$ cat config.mk
export PLATFORM = asap7
export DESIGN_NAME = ingress
export DESIGN_NICKNAME = d
export VERILOG_FILES = /design/src/rtl/ingress.sv
export SDC_FILE = /design/constraint.sdc
export NUM_CORES = 1
export LEC_CHECK = 0
export ABC_AREA = 1
export BUFFER_PORTS_ARGS = -buffer_cell BUFx2_ASAP7_75t_R
export CORE_UTILIZATION = 65
export CORNER = BC
export DETAILED_ROUTE_END_ITERATION = 6
export PLACE_DENSITY = 0.87
export SKIP_LAST_GASP = 1
export SLEW_MARGIN = 25
export SYNTH_ARGS = -nofsm -noshare
export SYNTH_HDL_FRONTEND = slang
export SYNTH_SLANG_ARGS = --single-unit
$ cat constraint.sdc
# times in ps, capacitances in fF
create_clock -name clk -period 340 [get_ports clk]
set_clock_uncertainty 15 [all_clocks]
set_input_delay 34 -clock clk [delete_from_list [all_inputs] [get_ports clk]]
set_output_delay 34 -clock clk [all_outputs]
set_load 5 [all_outputs]
$ cat src/rtl/ingress.sv
// ingress: serial-to-parallel input stage of a router port.
// Receives a framed serial packet (address, pad, payload), assembles the
// payload LSB-first into 32-bit words, tags each word with the packet address
// and an end-of-packet flag, and offers it to the port FIFO through a
// one-entry hold register that absorbs a single word of backpressure.
//
// Handshake: a word is transferred on every clock edge where push=1; push is
// hold_valid & ~full, so the FIFO accepts the word in the same cycle it sees
// push high and the hold register frees (or refills) on that edge.
module ingress #(
  parameter int ADDR_W     = 4,
  parameter int PAD_CYCLES = 4
) (
  input  logic              clk,
  input  logic              reset_n,
  input  logic              din,
  input  logic              frame_n,
  input  logic              valid_n,
  input  logic              full,
  output logic [31:0]       dataout,
  output logic              push,
  output logic              last,
  output logic [ADDR_W-1:0] addr,
  output logic              busy,
  output logic              drop,
  output logic              err,
  output logic [2:0]        state_dbg
);

  typedef enum logic [2:0] {
    S_IDLE    = 3'd0,
    S_ADDR    = 3'd1,
    S_PAD     = 3'd2,
    S_DATA    = 3'd3,
    S_DISCARD = 3'd4
  } state_t;

  // Address bit 0 is taken in IDLE, so the ADDR state only counts the
  // remaining ADDR_W-1 bits (max count value ADDR_W-2).
  localparam int AC_W = (ADDR_W > 2) ? $clog2(ADDR_W - 1) : 1;
  localparam int PC_W = (PAD_CYCLES > 1) ? $clog2(PAD_CYCLES) : 1;

  state_t            state, state_nx;
  logic [AC_W-1:0]   addr_cnt;
  logic [PC_W-1:0]   pad_cnt;
  logic [4:0]        idx;
  logic [31:0]       shift;
  logic [ADDR_W-1:0] addr_sh;

  logic              hold_valid;
  logic [31:0]       hold_data;
  logic              hold_last;
  logic [ADDR_W-1:0] hold_addr;

  logic              addr_shift;
  logic              addr_inc;
  logic              pad_inc;
  logic              data_cap;
  logic              word_done;
  logic              err_set;
  logic [31:0]       cur_word;

  // State register.
  always_ff @(posedge clk or negedge reset_n) begin
    if (!reset_n) state <= S_IDLE;
    else          state <= state_nx;
  end

  // Next-state logic: packet framing and protocol-violation exits.
  always_comb begin
    state_nx = state;
    case (state)
      S_IDLE: if (!frame_n) state_nx = S_ADDR;
      S_ADDR: begin
        if (frame_n)                              state_nx = S_IDLE;
        else if (addr_cnt == AC_W'(ADDR_W - 2))   state_nx = S_PAD;
      end
      S_PAD: begin
        if (frame_n)                              state_nx = S_IDLE;
        else if (!valid_n)                        state_nx = S_DISCARD;
        else if (pad_cnt == PC_W'(PAD_CYCLES - 1)) state_nx = S_DATA;
      end
      S_DATA:    if (frame_n) state_nx = S_IDLE;
      S_DISCARD: if (frame_n) state_nx = S_IDLE;
      default:   state_nx = S_IDLE;
    endcase
  end

  // Output/strobe logic: which datapath action happens on the coming edge.
  always_comb begin
    addr_shift = 1'b0;
    addr_inc   = 1'b0;
    pad_inc    = 1'b0;
    data_cap   = 1'b0;
    word_done  = 1'b0;
    err_set    = 1'b0;
    case (state)
      S_IDLE: addr_shift = !frame_n;
      S_ADDR: begin
        addr_shift = !frame_n;
        addr_inc   = !frame_n;
        err_set    = frame_n;
      end
      S_PAD: begin
        pad_inc = !frame_n && valid_n;
        err_set = frame_n || !valid_n;
      end
      S_DATA: begin
        data_cap  = !valid_n;
        word_done = !valid_n && (frame_n || (idx == 5'd31));
        err_set   = valid_n && frame_n;
      end
      default: ;
    endcase
  end

  // Word as it will look including the bit being sampled this cycle;
  // untouched upper bits stay zero because shift is cleared per word.
  always_comb begin
    cur_word      = shift;
    cur_word[idx] = din;
  end

  // Address / pad counters and the LSB-first address shifter.
  always_ff @(posedge clk or negedge reset_n) begin
    if (!reset_n) begin
      addr_cnt <= '0;
      pad_cnt  <= '0;
      addr_sh  <= '0;
    end else begin
      if (addr_shift) addr_sh <= {din, addr_sh[ADDR_W-1:1]};
      addr_cnt <= addr_inc ? addr_cnt + AC_W'(1) : '0;
      pad_cnt  <= pad_inc  ? pad_cnt  + PC_W'(1) : '0;
    end
  end

  // Payload assembly; cleared outside DATA so an aborted word never leaks.
  always_ff @(posedge clk or negedge reset_n) begin
    if (!reset_n) begin
      shift <= '0;
      idx   <= '0;
    end else if (word_done || state != S_DATA) begin
      shift <= '0;
      idx   <= '0;
    end else if (data_cap) begin
      shift <= cur_word;
      idx   <= idx + 5'd1;
    end
  end

  assign push = hold_valid & ~full;

  // One-entry hold register: load on completion, free on push, drop if occupied.
  always_ff @(posedge clk or negedge reset_n) begin
    if (!reset_n) begin
      hold_valid <= 1'b0;
      hold_data  <= '0;
      hold_last  <= 1'b0;
      hold_addr  <= '0;
      drop       <= 1'b0;
    end else begin
      drop <= 1'b0;
      if (word_done) begin
        if (hold_valid && !push) begin
          drop <= 1'b1;
        end else begin
          hold_valid <= 1'b1;
          hold_data  <= cur_word;
          hold_last  <= frame_n;
          hold_addr  <= addr_sh;
        end
      end else if (push) begin
        hold_valid <= 1'b0;
      end
    end
  end

  // Registered protocol-error pulse.
  always_ff @(posedge clk or negedge reset_n) begin
    if (!reset_n) err <= 1'b0;
    else          err <= err_set;
  end

  assign dataout   = hold_data;
  assign last      = hold_last;
  assign addr      = hold_addr;
  assign busy      = (state != S_IDLE) || hold_valid;
  assign state_dbg = state;

endmodule
* Word level (Yosys, flattened, before mapping) *
Index checks and enable logic that the tools add are counted.

cells by class
  $add $sub $neg = 3
  multipliers = 0
  divide/modulo/power cells = 0
  magnitude comparators = 2
  eq/ne operators = 13
  shift operators = 0
  muxes and demuxes = 28
  bitwise operators = 3
  reduce and logical (&&, ||, !) cells = 21

operator list
  kind                                                         number
  2-to-1 mux 32 bit                                            2
  bitwise mux 32 bit                                           1
  2-to-1 mux 3 bit                                             7
  one-hot mux 3 bit (4 select lines)                           1
  2-to-1 mux 1 bit                                             11
  2-to-1 mux 5 bit                                             2
  equality test 3 x 2 -> 1 bit (second input constant)         2
  less-than comparator 5 x 6 -> 1 bit (second input constant)  1
  adder 5 x 1 -> 5 bit (second input constant)                 1
  demux 1 bit (select 5 bit)                                   1
  equality test 5 bit (second input constant)                  1
  >= comparator 5 x 1 -> 1 bit (second input constant)         1
  logical AND 1 bit                                            5
  adder 2 x 1 -> 2 bit (second input constant)                 2
  equality test 2 bit (second input constant)                  2
  logical OR 1 bit                                             4
  2-to-1 mux 2 bit                                             2
  inequality test 2 bit (second input constant)                2
  inequality test 4 bit (second input constant)                1
  AND reduction 2 bit                                          2
  AND reduction 4 bit                                          1
  nonzero test 2 bit                                           2
  OR reduction 2 bit                                           2
  equality test 3 x 1 -> 1 bit (second input constant)         1
  10 further kinds                                             13

word-level totals
  bits in registers = 88
  latch bits = 0
  bits in writable memories = 0
  ROM bits = 0
  input port bits = 6
  memories kept = 0

* Depth between registers and ports, before layout *
Gate-level depths: netlist of the first run.

  word-level depth = 7
  gate-level depth with buffers = 9
  mapped depth without buffers = 8

* Worst setup path after synthesis of the first run *
OpenSTA, ideal clock, no wires.

  kind = register to register
  from = register state[1] (netlist: state_dbg[1])
  to = register shift[22]
  setup time = 14.7 ps
  data arrival time = 170.8 ps
  slack = 139.4 ps
  cell stages (with the launch flop) = 8
  clock period less this slack = 200.6 ps
  cell sequence = DFFASRHQNx1 > INVx1 > AND4x1 > NAND2x1 > INVx2 > BUFx6f > BUFx6f > AO21x1

on the way
  longest elaborated chain between the ends = 4

RTL lines
  item                                                     line  text
  start: declaration                                       43    state_t state, state_nx;
  start signal: assignment                                 66    else state <= state_nx;
  equality test 3 x 2 -> 1 bit                             97    case (state)
  2-to-1 mux 1 bit                                         97
  logical OR 1 bit                                         142   end else if (word_done || state != S_DATA) begin
  2-to-1 mux 32 bit or nonzero test 2 bit (tied branches)  --
  end signal: assignment                                   146   shift <= cur_word;
  end: declaration                                         47    logic [31:0] shift;

Parallel ways exist; a longest one is shown, timed or not.
A chain may end at the register's enable or synchronous reset.

* Worst setup path after layout of the first run *
  from = register state[1] (netlist: state_dbg[1])
  to = register shift[20]

Same word-level chain as after synthesis.

==> results.md, run 1 <==
* DRT iter0 DRCs at 150
* Post-CTS Setup Bufs at 0
* Fillers at 611
* Yosys top cell by area: DFFASRHQNx1
* Switching share of power at roughly 45%
* P_leak at approximately 42 nW
* Number of max-cap violations at 0
* GRT Resource Usage Total at a little over a tenth
* Total Power at around 940 uW
* Pins Over Slew Limit at 0
* Via count of the first global-routing pass at 5093
* Reg clk slew, reported paths at between 15 and 20 ps
* Via Count at around 5400
* Ant. Diodes at 0
* M3 Track Usage GR at a little under a quarter
* Area Growth Syn to Fin at 12.0%
* Per-cell routed wire length at ~1.7 um
* CP required at between 300 and 400 ps
* M2 Track Usage GR at around a quarter
* Status: finished, final reports clean
* Critical path fanouts, max at 29
* Net load switching power at 427 uW
* Effective utilization at floorplan at 66.4%
* Dpl cells at 782
* Die extent in y at approximately 13 um
* Top cells by area, synth: DFFASRHQNx1 (42%), NAND2x1 (14%), OAI21x1 (9.6%)
* Post-route setup TNS at 0 ps
* Core area at 118 um2
* Drt drc at 0
* Seq pwr share at roughly a third
* Layout cell share with drive strength beyond 1 at between 10% and 20%
* DRT antenna net count at 0
* RD Place Congestion at around 0.57
* Netlist Area Pre-Place at about 79 um2
* Clock Latency Late Sink at about 48 ps
* Vias/cell at roughly 6.7
* Reg area at 33.4 um2
* Crit start category: flip-flop
* Setup violators final at 0
* Maximum VDD drop at between 0.01 and 0.015 V
* Area of the multi-input gates at 37.8 um2
* Worst rel slew slack at a little under three fifths
* Clock sink count at between 80 and 90
* IO Pins at 50
* Synth cell types at 27
* PortBufs at 49
* DP HPWL at around 1000 um
* Largest net degree at the start of global routing at just over 40
* Clock root buffer: BUFx4
* Int Pwr at around 510 uW
* 1st-pass router iterations at 4
* DIE AREA at between 150 and 200 um2
* Rows at 40
* Synth Instances at around 600
* Worst-Margin Slew at 139 ps
* Fmax at a little under 4 GHz
* Critical path arrival at between 200 and 300 ps
* GR Layer Usage M4 at under 10%
* Hold buffers post-CTS at 4
* CTS buffer count at 9
* Die span in x at roughly 13 um
* H-tree depth at 3
* Post-cts sizing count at 0
* Minimum clock period at between 200 and 300 ps
* Register area share after synthesis at a little over two fifths
* Post-synthesis register bit count at 88
* GR Overflow Total at 0
* Layout Nets at a little over 700
* Setup CP Type: flip-flop to flip-flop
* Layout Cells excl Fill at between 800 and 900
* First-pass GRT wire length at around 2400 um
* Hold Path Class: primary input to flip-flop
* Tcrit/Tclk final at around 76%
* Top-area cell type share of the netlist area at 42.4%
* Power density over the cells at around 11000 mW/mm2
* Mean Syn Cell Area at roughly 0.13 um2
* TritonCTS clock tree: built
* Yosys warns at 1
* Setup repair after global routing missed its margin: no
* Final wirelength at approximately 1400 um
* Max Root-Sink Buffers at 2
* Crit end category: flip-flop
* Power share of the combinational group at a little under two fifths
* Final Hold Vio Count at 0
* Most Crowded Layer GR: M2
* Clock Power Share at about 27%
final cells by class:
type | instances | share of cell area [%]
inverters | 85 | 4.47
clock inverters | 1 | 0.0994
tie cells | 88 | 4.37
well taps | 80 | 2.65
flip-flops and latches | 88 | 37.9
clock buffers | 15 | 2.02
multi-input cells | 382 | 43.0
repair buffers | 63 | 5.52
synthesized netlist by cell type (all sizes together):
master,number
AO21,45
AND3,8
OR4,7
OR2,2
NAND2,129
TIEHI,1
BUF,33
AOI21,17
NOR2,73
OAI21,65
OAI22,1
AND4,15
DFFASRHQN,88
NOR3,8
NAND3,3
AO22,1
INV,85
XOR2,1
OA21,7
cell families after synthesis:
family / share of synthesized area (%)
flops: 42.4
xor+xnor: 0.204
simple gates: 29.5
other cells: 0.0556
compound gates: 18.4
buf+inv: 9.39
placed cells by master (no fill, tap or decap), drive strengths merged, types with 7 or more instances in the layout:
master,count
AND4,15
OAI21,65
OA21,7
INV,86
TIEHI,88
NAND2,129
AND3,8
NOR2,73
BUF,78
AO21,45
AOI21,17
DFFASRHQN,88
NOR3,8
OR4,7
per-stage QoR:
step	setup slack, ps	area [um2]	hold slack, ps	util (%)
after floorplan	139	82.4	2.10	-
after global placement	91.0	85.9	29.0	72.5
after detailed placement	85.6	85.9	29.2	72.5
after CTS	82.0	88.0	1.64	74.3
after global routing	71.8	88.0	1.64	74.3
final	80.1	88.0	3.19	74.3
power groups by stage:
stage                     clock network [mW]  registers, mW  logic, mW
final                                  0.256          0.324      0.361
after global routing                   0.268          0.327      0.378
after CTS                              0.258          0.325      0.361
after detailed placement                   0          0.332      0.359
after global placement                     0          0.331      0.355
after floorplan                            0          0.306      0.347
per-layer routing:
layer  up-vias  wire (um)
M6           0          0
M4          51        147
M1        2018          -
M7           -          0
M2        2950        457
M3         349        754
M5           2         39
state kept, by name (all words and copies together), names as in the netlist:
| register | flops |
|---|---|
| addr_sh | 4 |
| dataout | 32 |
| err | 1 |
| hold_valid | 1 |
| pad_cnt | 2 |
| idx | 5 |
| shift | 32 |
| last | 1 |
| addr_cnt | 2 |
| state_dbg | 3 |
| addr | 4 |
| drop | 1 |
worst paths after layout:
path | start | depth (start not counted) | end | slack [ps]
max | state_dbg[1] | 5 | shift[20] | 80
min | frame_n | 3 | last | 3
max reg2reg | state_dbg[1] | 5 | shift[20] | 80
min reg2reg | addr[0] | 3 | addr[0] | 29
max in group asynchronous | reset_n | 3 | addr_sh[1] | 227
min in group asynchronous | reset_n | 2 | dataout[9] | 6
critical path, stage by stage (launching register included):
cell,delay [ps]
DFFASRHQNx1,79
INVx1,33
AND4x1,34
NAND2x1,15
INVx2,40
AO21x1,23
(Power assumes the default switching activity.)
==> inputs of run 2 (changes only) <==
Settings changed: ABC_AREA 1 to 0, CORE_UTILIZATION 65 to 60, PLACE_DENSITY 0.87 to 0.82.
Clock period 340 ps to 267 ps, I/O delays scaled along.
==> run 2 against run 1 <==
Synthesized cell count decreased by 18%. Wire length fell by 6.4%. Critical path type unchanged. Largest power group unchanged. Combinational power rose by 130%.
==> results.md, run 2 <==
* Effective utilization at floorplan at 61.8% (-4.6 points)
* Crit end category: flip-flop
* Die span in x at 12.8 um (-1.6%)
* Vias/cell at 7.16 (+6.9%)
* H-tree depth at 3 (unchanged)
* Clock Power Share at 16.3% (-11 points)
* Setup violators final at 0 (unchanged)
* Via count of the first global-routing pass at 4586 (-10%)
* Most frequent cells in the layout: DFFASRHQNx1 (88), TIEHIx1 (88), INVx1 (76)
* Largest family of logic cells by synthesized area: compound AO/OA/AOI/OAI gates
* Pins Over Slew Limit at 0 (unchanged)
* Die extent in y at 12.8 um (-1.6%)
* Worst rel slew slack at 64.0% (+7.6 points)
* CP required at 285 ps (-74 ps)
* First-pass GRT wire length at 2180 um (-8.3%)
* Layout cell share with drive strength beyond 1 at 29.7% (+15 points)
* Core area at 113 um2 (-4.4%)
* Clock Latency Late Sink at 47 ps (about the same)
* TritonCTS clock tree: built
* Reg clk slew, reported paths at 18 ps (about the same)
* GR Overflow Total at 0 (unchanged)
* IO Pins at 50 (unchanged)
* Mean Syn Cell Area at 0.144 um2 (+8.0%)
* Adder-Cell Fraction of Synth Area at 0% (unchanged)
* Worst slack at placement at 15.2 ps (-70.4 ps)
* Clock root buffer: BUFx4
* Seq pwr share at 38.5% (+4.1 points)
* Post-route setup TNS at 0 ps (unchanged)
* Area of the multi-input gates at 30.3 um2 (-20%)
* Drt drc at 0 (unchanged)
* Final Hold Vio Count at 0 (unchanged)
* Final wirelength at 1310 um (-6.4%)
* Post-synth ARST share at 100% (unchanged)
* Per-cell routed wire length at 1.86 um (+6.4%)
* Yosys warns at 1 (unchanged)
* Minimum clock period at 260 ps (+0.528 ps)
* Yosys top cell by area: DFFASRHQNx1
* DRT iter0 DRCs at 137 (-8.7%)
* Setup CP Type: flip-flop to flip-flop
* Placed instance area at 78.3 um2 (-8.8%)
* Crit start category: flip-flop
* Tcrit/Tclk final at 97.5% (+21 points)
* Power density over the cells at 22400 mW/mm2 (+110%)
* Critical path fanouts, max at 37 (+28%)
* Int Pwr at 1.06 mW (+110%)
* Worst-Margin Slew at 115 ps (-24.4 ps)
* Clock sink count at 88 (unchanged)
* Reg area at 33.4 um2 (unchanged)
* Setup ws final at 6.55 ps (-73.5 ps)
* Post-layout util at 71.0% (-3.3 points)
* Critical path arrival at 279 ps (about the same)
* Main synth FF type: DFFASRHQNx1
* DRT antenna net count at 0 (unchanged)
* Post-synthesis register bit count at 88 (unchanged)
* Post-synthesis compound-gate area fraction at 24.6% (+6.2 points)
* Setup repair after global routing missed its margin: no
* Area Growth Syn to Fin at 15.0%
* Status: finished, final reports clean
* Maximum VDD drop at 0.0118 V (+17%)
* Simple-Gate Fraction of Synth Area at 17.9% (-12 points)
* Synth cell types at 36 (+33%)
* Largest net degree at the start of global routing at 43 (+4.9%)
* Layout Nets at 630 (-13%)
* P_leak at 38.6 nW (-8.8%)
* DIE AREA at 164 um2 (-3.1%)
* Hold Path Class: primary input to flip-flop
* Critical path startpoint: idx[0]
* 1st-pass router iterations at 4 (unchanged)
* Rows at 39 (-2.5%)
* Register area share after synthesis at 47.7% (+5.3 points)
* RD Place Congestion at 0.579 (+1.8%)
* Power share of the combinational group at 45.2% (+6.9 points)
* Via Count at 5045 (-6.1%)
* Hold_sp: din
* Count leader, synth: DFFASRHQNx1
* Top cells by area, synth: DFFASRHQNx1 (48%), INVx1 (4.8%), AOI21x1 (4.7%)
* XOR/XNOR Fraction of Synth Area at 0.918% (+0.71 points)
* Number of max-cap violations at 0 (unchanged)
* Ant. Diodes at 0 (unchanged)
* Most instantiated cells after synthesis: DFFASRHQNx1 (88), INVx1 (76), OA21x2 (32)
* Reg2reg start: idx[0]
* Net load switching power at 742 uW (+74%)
* CTS buffer count at 9 (unchanged)
* PortBufs at 49 (unchanged)
* Fillers at 612 (+0.16%)
* GRT Resource Usage Total at 10.1% (-0.63 points)
* Fmax at 3.84 GHz (-0.20%)
* Switching share of power at 41.2% (-4.1 points)
* Netlist Area Pre-Place at 69.9 um2 (-11%)
* Synth Instances at 485 (-18%)
* Post-cts sizing count at 0 (unchanged)
* DP HPWL at 917 um (-11%)
* Final instance area at 80.4 um2 (-8.7%)
* Top-area cell type share of the netlist area at 47.7% (+5.3 points)
* Max Root-Sink Buffers at 2 (unchanged)
run 2: cell count changes after synthesis, moves of 13 or more:
cell	previous run	this run
NAND2x1	126	30
OA21x2	7	32
OAI21x1	65	5
OAI22x1	1	19
OA211x2	0	25
NOR2x1	70	12
AO21x1	45	27
OR2x2	2	15
AND2x2	0	14
run 2: per-stage QoR:
step	std cells	power, mW	hold WS, ps
after floorplan	572	1.34	-5.20
after global placement	684	1.51	21.5
after detailed placement	684	1.52	21.1
after CTS	705	1.81	2.10
after global routing	705	1.86	2.54
final	705	1.80	3.70
run 2: worst max-delay path, cell delays in order (launching register included):
cell,delay [ps]
DFFASRHQNx1,65
NOR2x2,27
AOI21x1,23
NOR3x2,45
OA211x2,53
AOI21x1,10
run 2: cell type report:
cell class	count	share of cell area, %
multi-input combinational	286	37.7
clock buffer	14	1.92
tie	88	4.79
inverter	78	4.28
tap	78	2.83
sequential	88	41.5
timing repair buffer	73	6.93
run 2: worst paths after layout:
check / endpoint / slack [ps] / depth (start not counted)
min reg2reg: shift[19] / 23 / 1
min in group asynchronous: dataout[23] / 8 / 4
max in group asynchronous: dataout[10] / 195 / 4
max reg2reg: dataout[10] / 7 / 5
max: dataout[10] / 7 / 5
min: shift[15] / 4 / 2
run 2: kinds of logic after synthesis:
group,after synthesis
AND/OR/NAND/NOR,130
buffers and inverters,110
AO/OA/AOI/OAI,152
flip-flops,88
XOR/XNOR,4
other,1
run 2: timing repair:
action | CTS | global route
endpoints found under the hold margin | 23 | 0
setup buffers | 0 | 0
hold buffers | 7 | 0
setup endpoints to repair | 0 | 6
run 2: power by group through the flow:
stage,sequential [mW],combinational [mW],clock [mW]
2_1_floorplan,0.677,0.662,0
3_3_place_gp,0.704,0.807,0
3_5_place_dp,0.706,0.814,0
4_1_cts,0.694,0.818,0.294
5_1_grt,0.701,0.850,0.309
6_report,0.693,0.813,0.293
run 2: metal layers:
metal	GRT usage (%)	wire length (um)	vias to the layer above
M1	-	-	1844
M2	23.6	455	2769
M3	20.5	654	396
M4	2.55	166	36
M5	3.09	33	0
M6	0	0	0
M7	0	0	-
==> inputs of run 3 (changes only) <==
Settings changed: CORE_UTILIZATION 60 to 64, PLACE_DENSITY 0.82 to 0.87.
Clock period 267 ps to 335 ps, I/O delays scaled along.
==> run 3 against run 2 <==
Critical path depth stayed put. Power shrank 22%. Utilization grew 3.3 points. Largest power group unchanged. Via count shrank 2.2%. Sequential share of layout area increased by 0.46 points. Die area decreased by 5.3%. Global-route usage is 0.59 points higher. Sequential power decreased by 20%. Final cell count down 1.3%.
==> results.md, run 3 (same netlist as run 2, synthesis figures left out) <==
* Total Power at 1.40 mW (-22%)
* RD Place Congestion at 0.543 (-6.2%)
* Layout Nets at 623 (-1.1%)
* Reg2reg start: idx[4]
* Reg clk slew, reported paths at 31 ps (+13 ps)
* Clock Latency Late Sink at 48 ps (about the same)
* Critical-path top delay cell: NOR3x2
* Crit end category: flip-flop
* Setup repair after global routing missed its margin: no
* Placed instance area at 77.9 um2 (-0.48%)
* Pins Over Slew Limit at 0 (unchanged)
* Minimum clock period at 288 ps (+27.8 ps)
* R2R Path End: dataout[17]
* Post-route setup TNS at 0 ps (unchanged)
* Most frequent cells in the layout: DFFASRHQNx1 (88), TIEHIx1 (88), INVx1 (76)
* Worst-Margin Slew at 133 ps (+17.9 ps)
* Via count of the first global-routing pass at 4587 (+0.022%)
* Final Hold Vio Count at 0 (unchanged)
* Setup CP Type: flip-flop to flip-flop
* Fillers at 538 (-12%)
* Hold Path Class: primary input to flip-flop
* Hold Worst Slack at 6.86 ps (+3.16 ps)
* Via Count at 4935 (-2.2%)
* Clock sink count at 88 (unchanged)
* GRT Resource Usage Total at 10.7% (+0.59 points)
* Layout cell share with drive strength beyond 1 at 28.9% (-0.79 points)
* CP required at 354 ps (+69 ps)
* Critical path fanouts, max at 37 (unchanged)
* DP HPWL at 884 um (-3.5%)
* Maximum VDD drop at 0.0101 V (-14%)
* Hold_sp: din
* Final instance area at 79.5 um2 (-1.1%)
* Core area at 107 um2 (-5.5%)
* CTS buffer count at 9 (unchanged)
* Die extent in y at 12.5 um (-2.7%)
* Worst-path cell chain: NOR3x2 > AOI21x1 > NOR3x2 > OA211x2 > AOI21x1
* Hold depth at 2 (unchanged)
* Worst rel slew slack at 58.5% (-5.6 points)
* Setup violators final at 0 (unchanged)
* Flop2flop setup slack at 47 ps (+40 ps)
* Ant. Diodes at 0 (unchanged)
* Clock Power Share at 14.1% (-2.2 points)
* Power density over the cells at 17600 mW/mm2 (-22%)
* Fmax at 3.47 GHz (-9.6%)
* Vias/cell at 7.09 (-0.92%)
* Dpl cells at 677 (-1.0%)
* GR Overflow Total at 0 (unchanged)
* Hold EP: addr_sh[3]
* TritonCTS clock tree: built
* CP peak stage delay at 65 ps (about the same)
* Effective utilization at floorplan at 65.4% (+3.6 points)
* Critical path arrival at 307 ps (+28 ps)
* M3 WL at 654 um (unchanged)
* Layout Cells excl Fill at 696 (-1.3%)
* Int Pwr at 797 uW (-25%)
* Drt drc at 0 (unchanged)
* First-pass GRT wire length at 2160 um (-0.78%)
* 1st-pass router iterations at 4 (unchanged)
* DRT antenna net count at 0 (unchanged)
* Final wirelength at 1290 um (-1.4%)
* Max Root-Sink Buffers at 2 (unchanged)
* Clock root buffer: BUFx2
* Seq pwr share at 39.6% (+1.1 points)
* Tcrit/Tclk final at 86.0% (-12 points)
* PortBufs at 49 (unchanged)
* M4 routed WL at 175 um (+5.4%)
* Rows at 38 (-2.6%)
* Area Growth Syn to Fin at 13.7%
* Die span in x at 12.5 um (-2.7%)
* Per-cell routed wire length at 1.86 um (about the same)
* Wire length on M2 at 424 um (-6.8%)
* Critical path startpoint: idx[4]
* Switching share of power at 42.9% (+1.7 points)
* IO Pins at 50 (unchanged)
* DRT iter0 DRCs at 119 (-13%)
* Net load switching power at 599 uW (-19%)
* P_leak at 37.8 nW (-2.2%)
* Number of max-cap violations at 0 (unchanged)
* DIE AREA at 155 um2 (-5.3%)
* Crit start category: flip-flop
* Status: finished, final reports clean
* Reg2Reg Depth at 5 (unchanged)
* H-tree depth at 3 (unchanged)
* Largest net degree at the start of global routing at 89 (+110%)
* Power share of the combinational group at 46.4% (+1.2 points)
run 3: cell count changes in the layout (fill, tap and decap cells not counted):
cell	previous run	this run
BUFx2	59	64
BUFx3	17	10
BUFx4	9	0
BUFx6f	0	2
BUFx8	1	0
INVx3	0	3
run 3: power groups by stage:
stage	logic [mW]	registers, mW	clock network [mW]
floorplan	0.527	0.539	0
detailed placement	0.648	0.563	0
global placement	0.641	0.561	0
finish	0.647	0.553	0.196
global route	0.675	0.560	0.208
CTS	0.650	0.553	0.197
run 3: worst max path at each step:
stage | to
after floorplan | dataout[11]
after global placement | dataout[7]
after detailed placement | dataout[0]
after CTS | dataout[0]
after global routing | dataout[11]
final | dataout[17]
run 3: routing by layer:
metal / GRT usage (%) / part of all wire [%] / up-vias
M1: - / - / 1830
M2: 25.3 / 33 / 2672
M3: 21.8 / 51 / 394
M4: 2.45 / 14 / 39
M5: 3.05 / 2.9 / 0
M6: 0 / 0 / 0
M7: 0 / 0 / -
run 3: layout make-up:
type,instances,area [um2],area share (%)
clock buffers,11,0.962,1.21
clock inverters,3,0.219,0.275
inverters,78,3.44,4.33
multi-input cells,286,30.3,38.2
flip-flops and latches,88,33.4,42.0
well taps,76,2.22,2.79
tie cells,88,3.85,4.84
repair buffers,66,5.10,6.42
run 3: per-stage QoR:
| step | utilization, % | setup slack, ps |
|---|---|---|
| after floorplan | - | 116 |
| after global placement | 72.9 | 58.1 |
| after detailed placement | 72.9 | 55.6 |
| after CTS | 74.3 | 50.5 |
| after global routing | 74.3 | 38.9 |
| final | 74.3 | 46.7 |
run 3: critical path: cells and delay by family, from the launching register on:
kind / cells / cell delay (ps)
DFF: 1 / 54
AOI/OAI and AO/OA: 3 / 112
and+or+nand+nor: 2 / 88
run 3: timing repair:
action                    CTS  global route
hold endpoints to repair   88             4
gates resized for setup     0             0
setup buffers               0             0
hold buffers                4             1
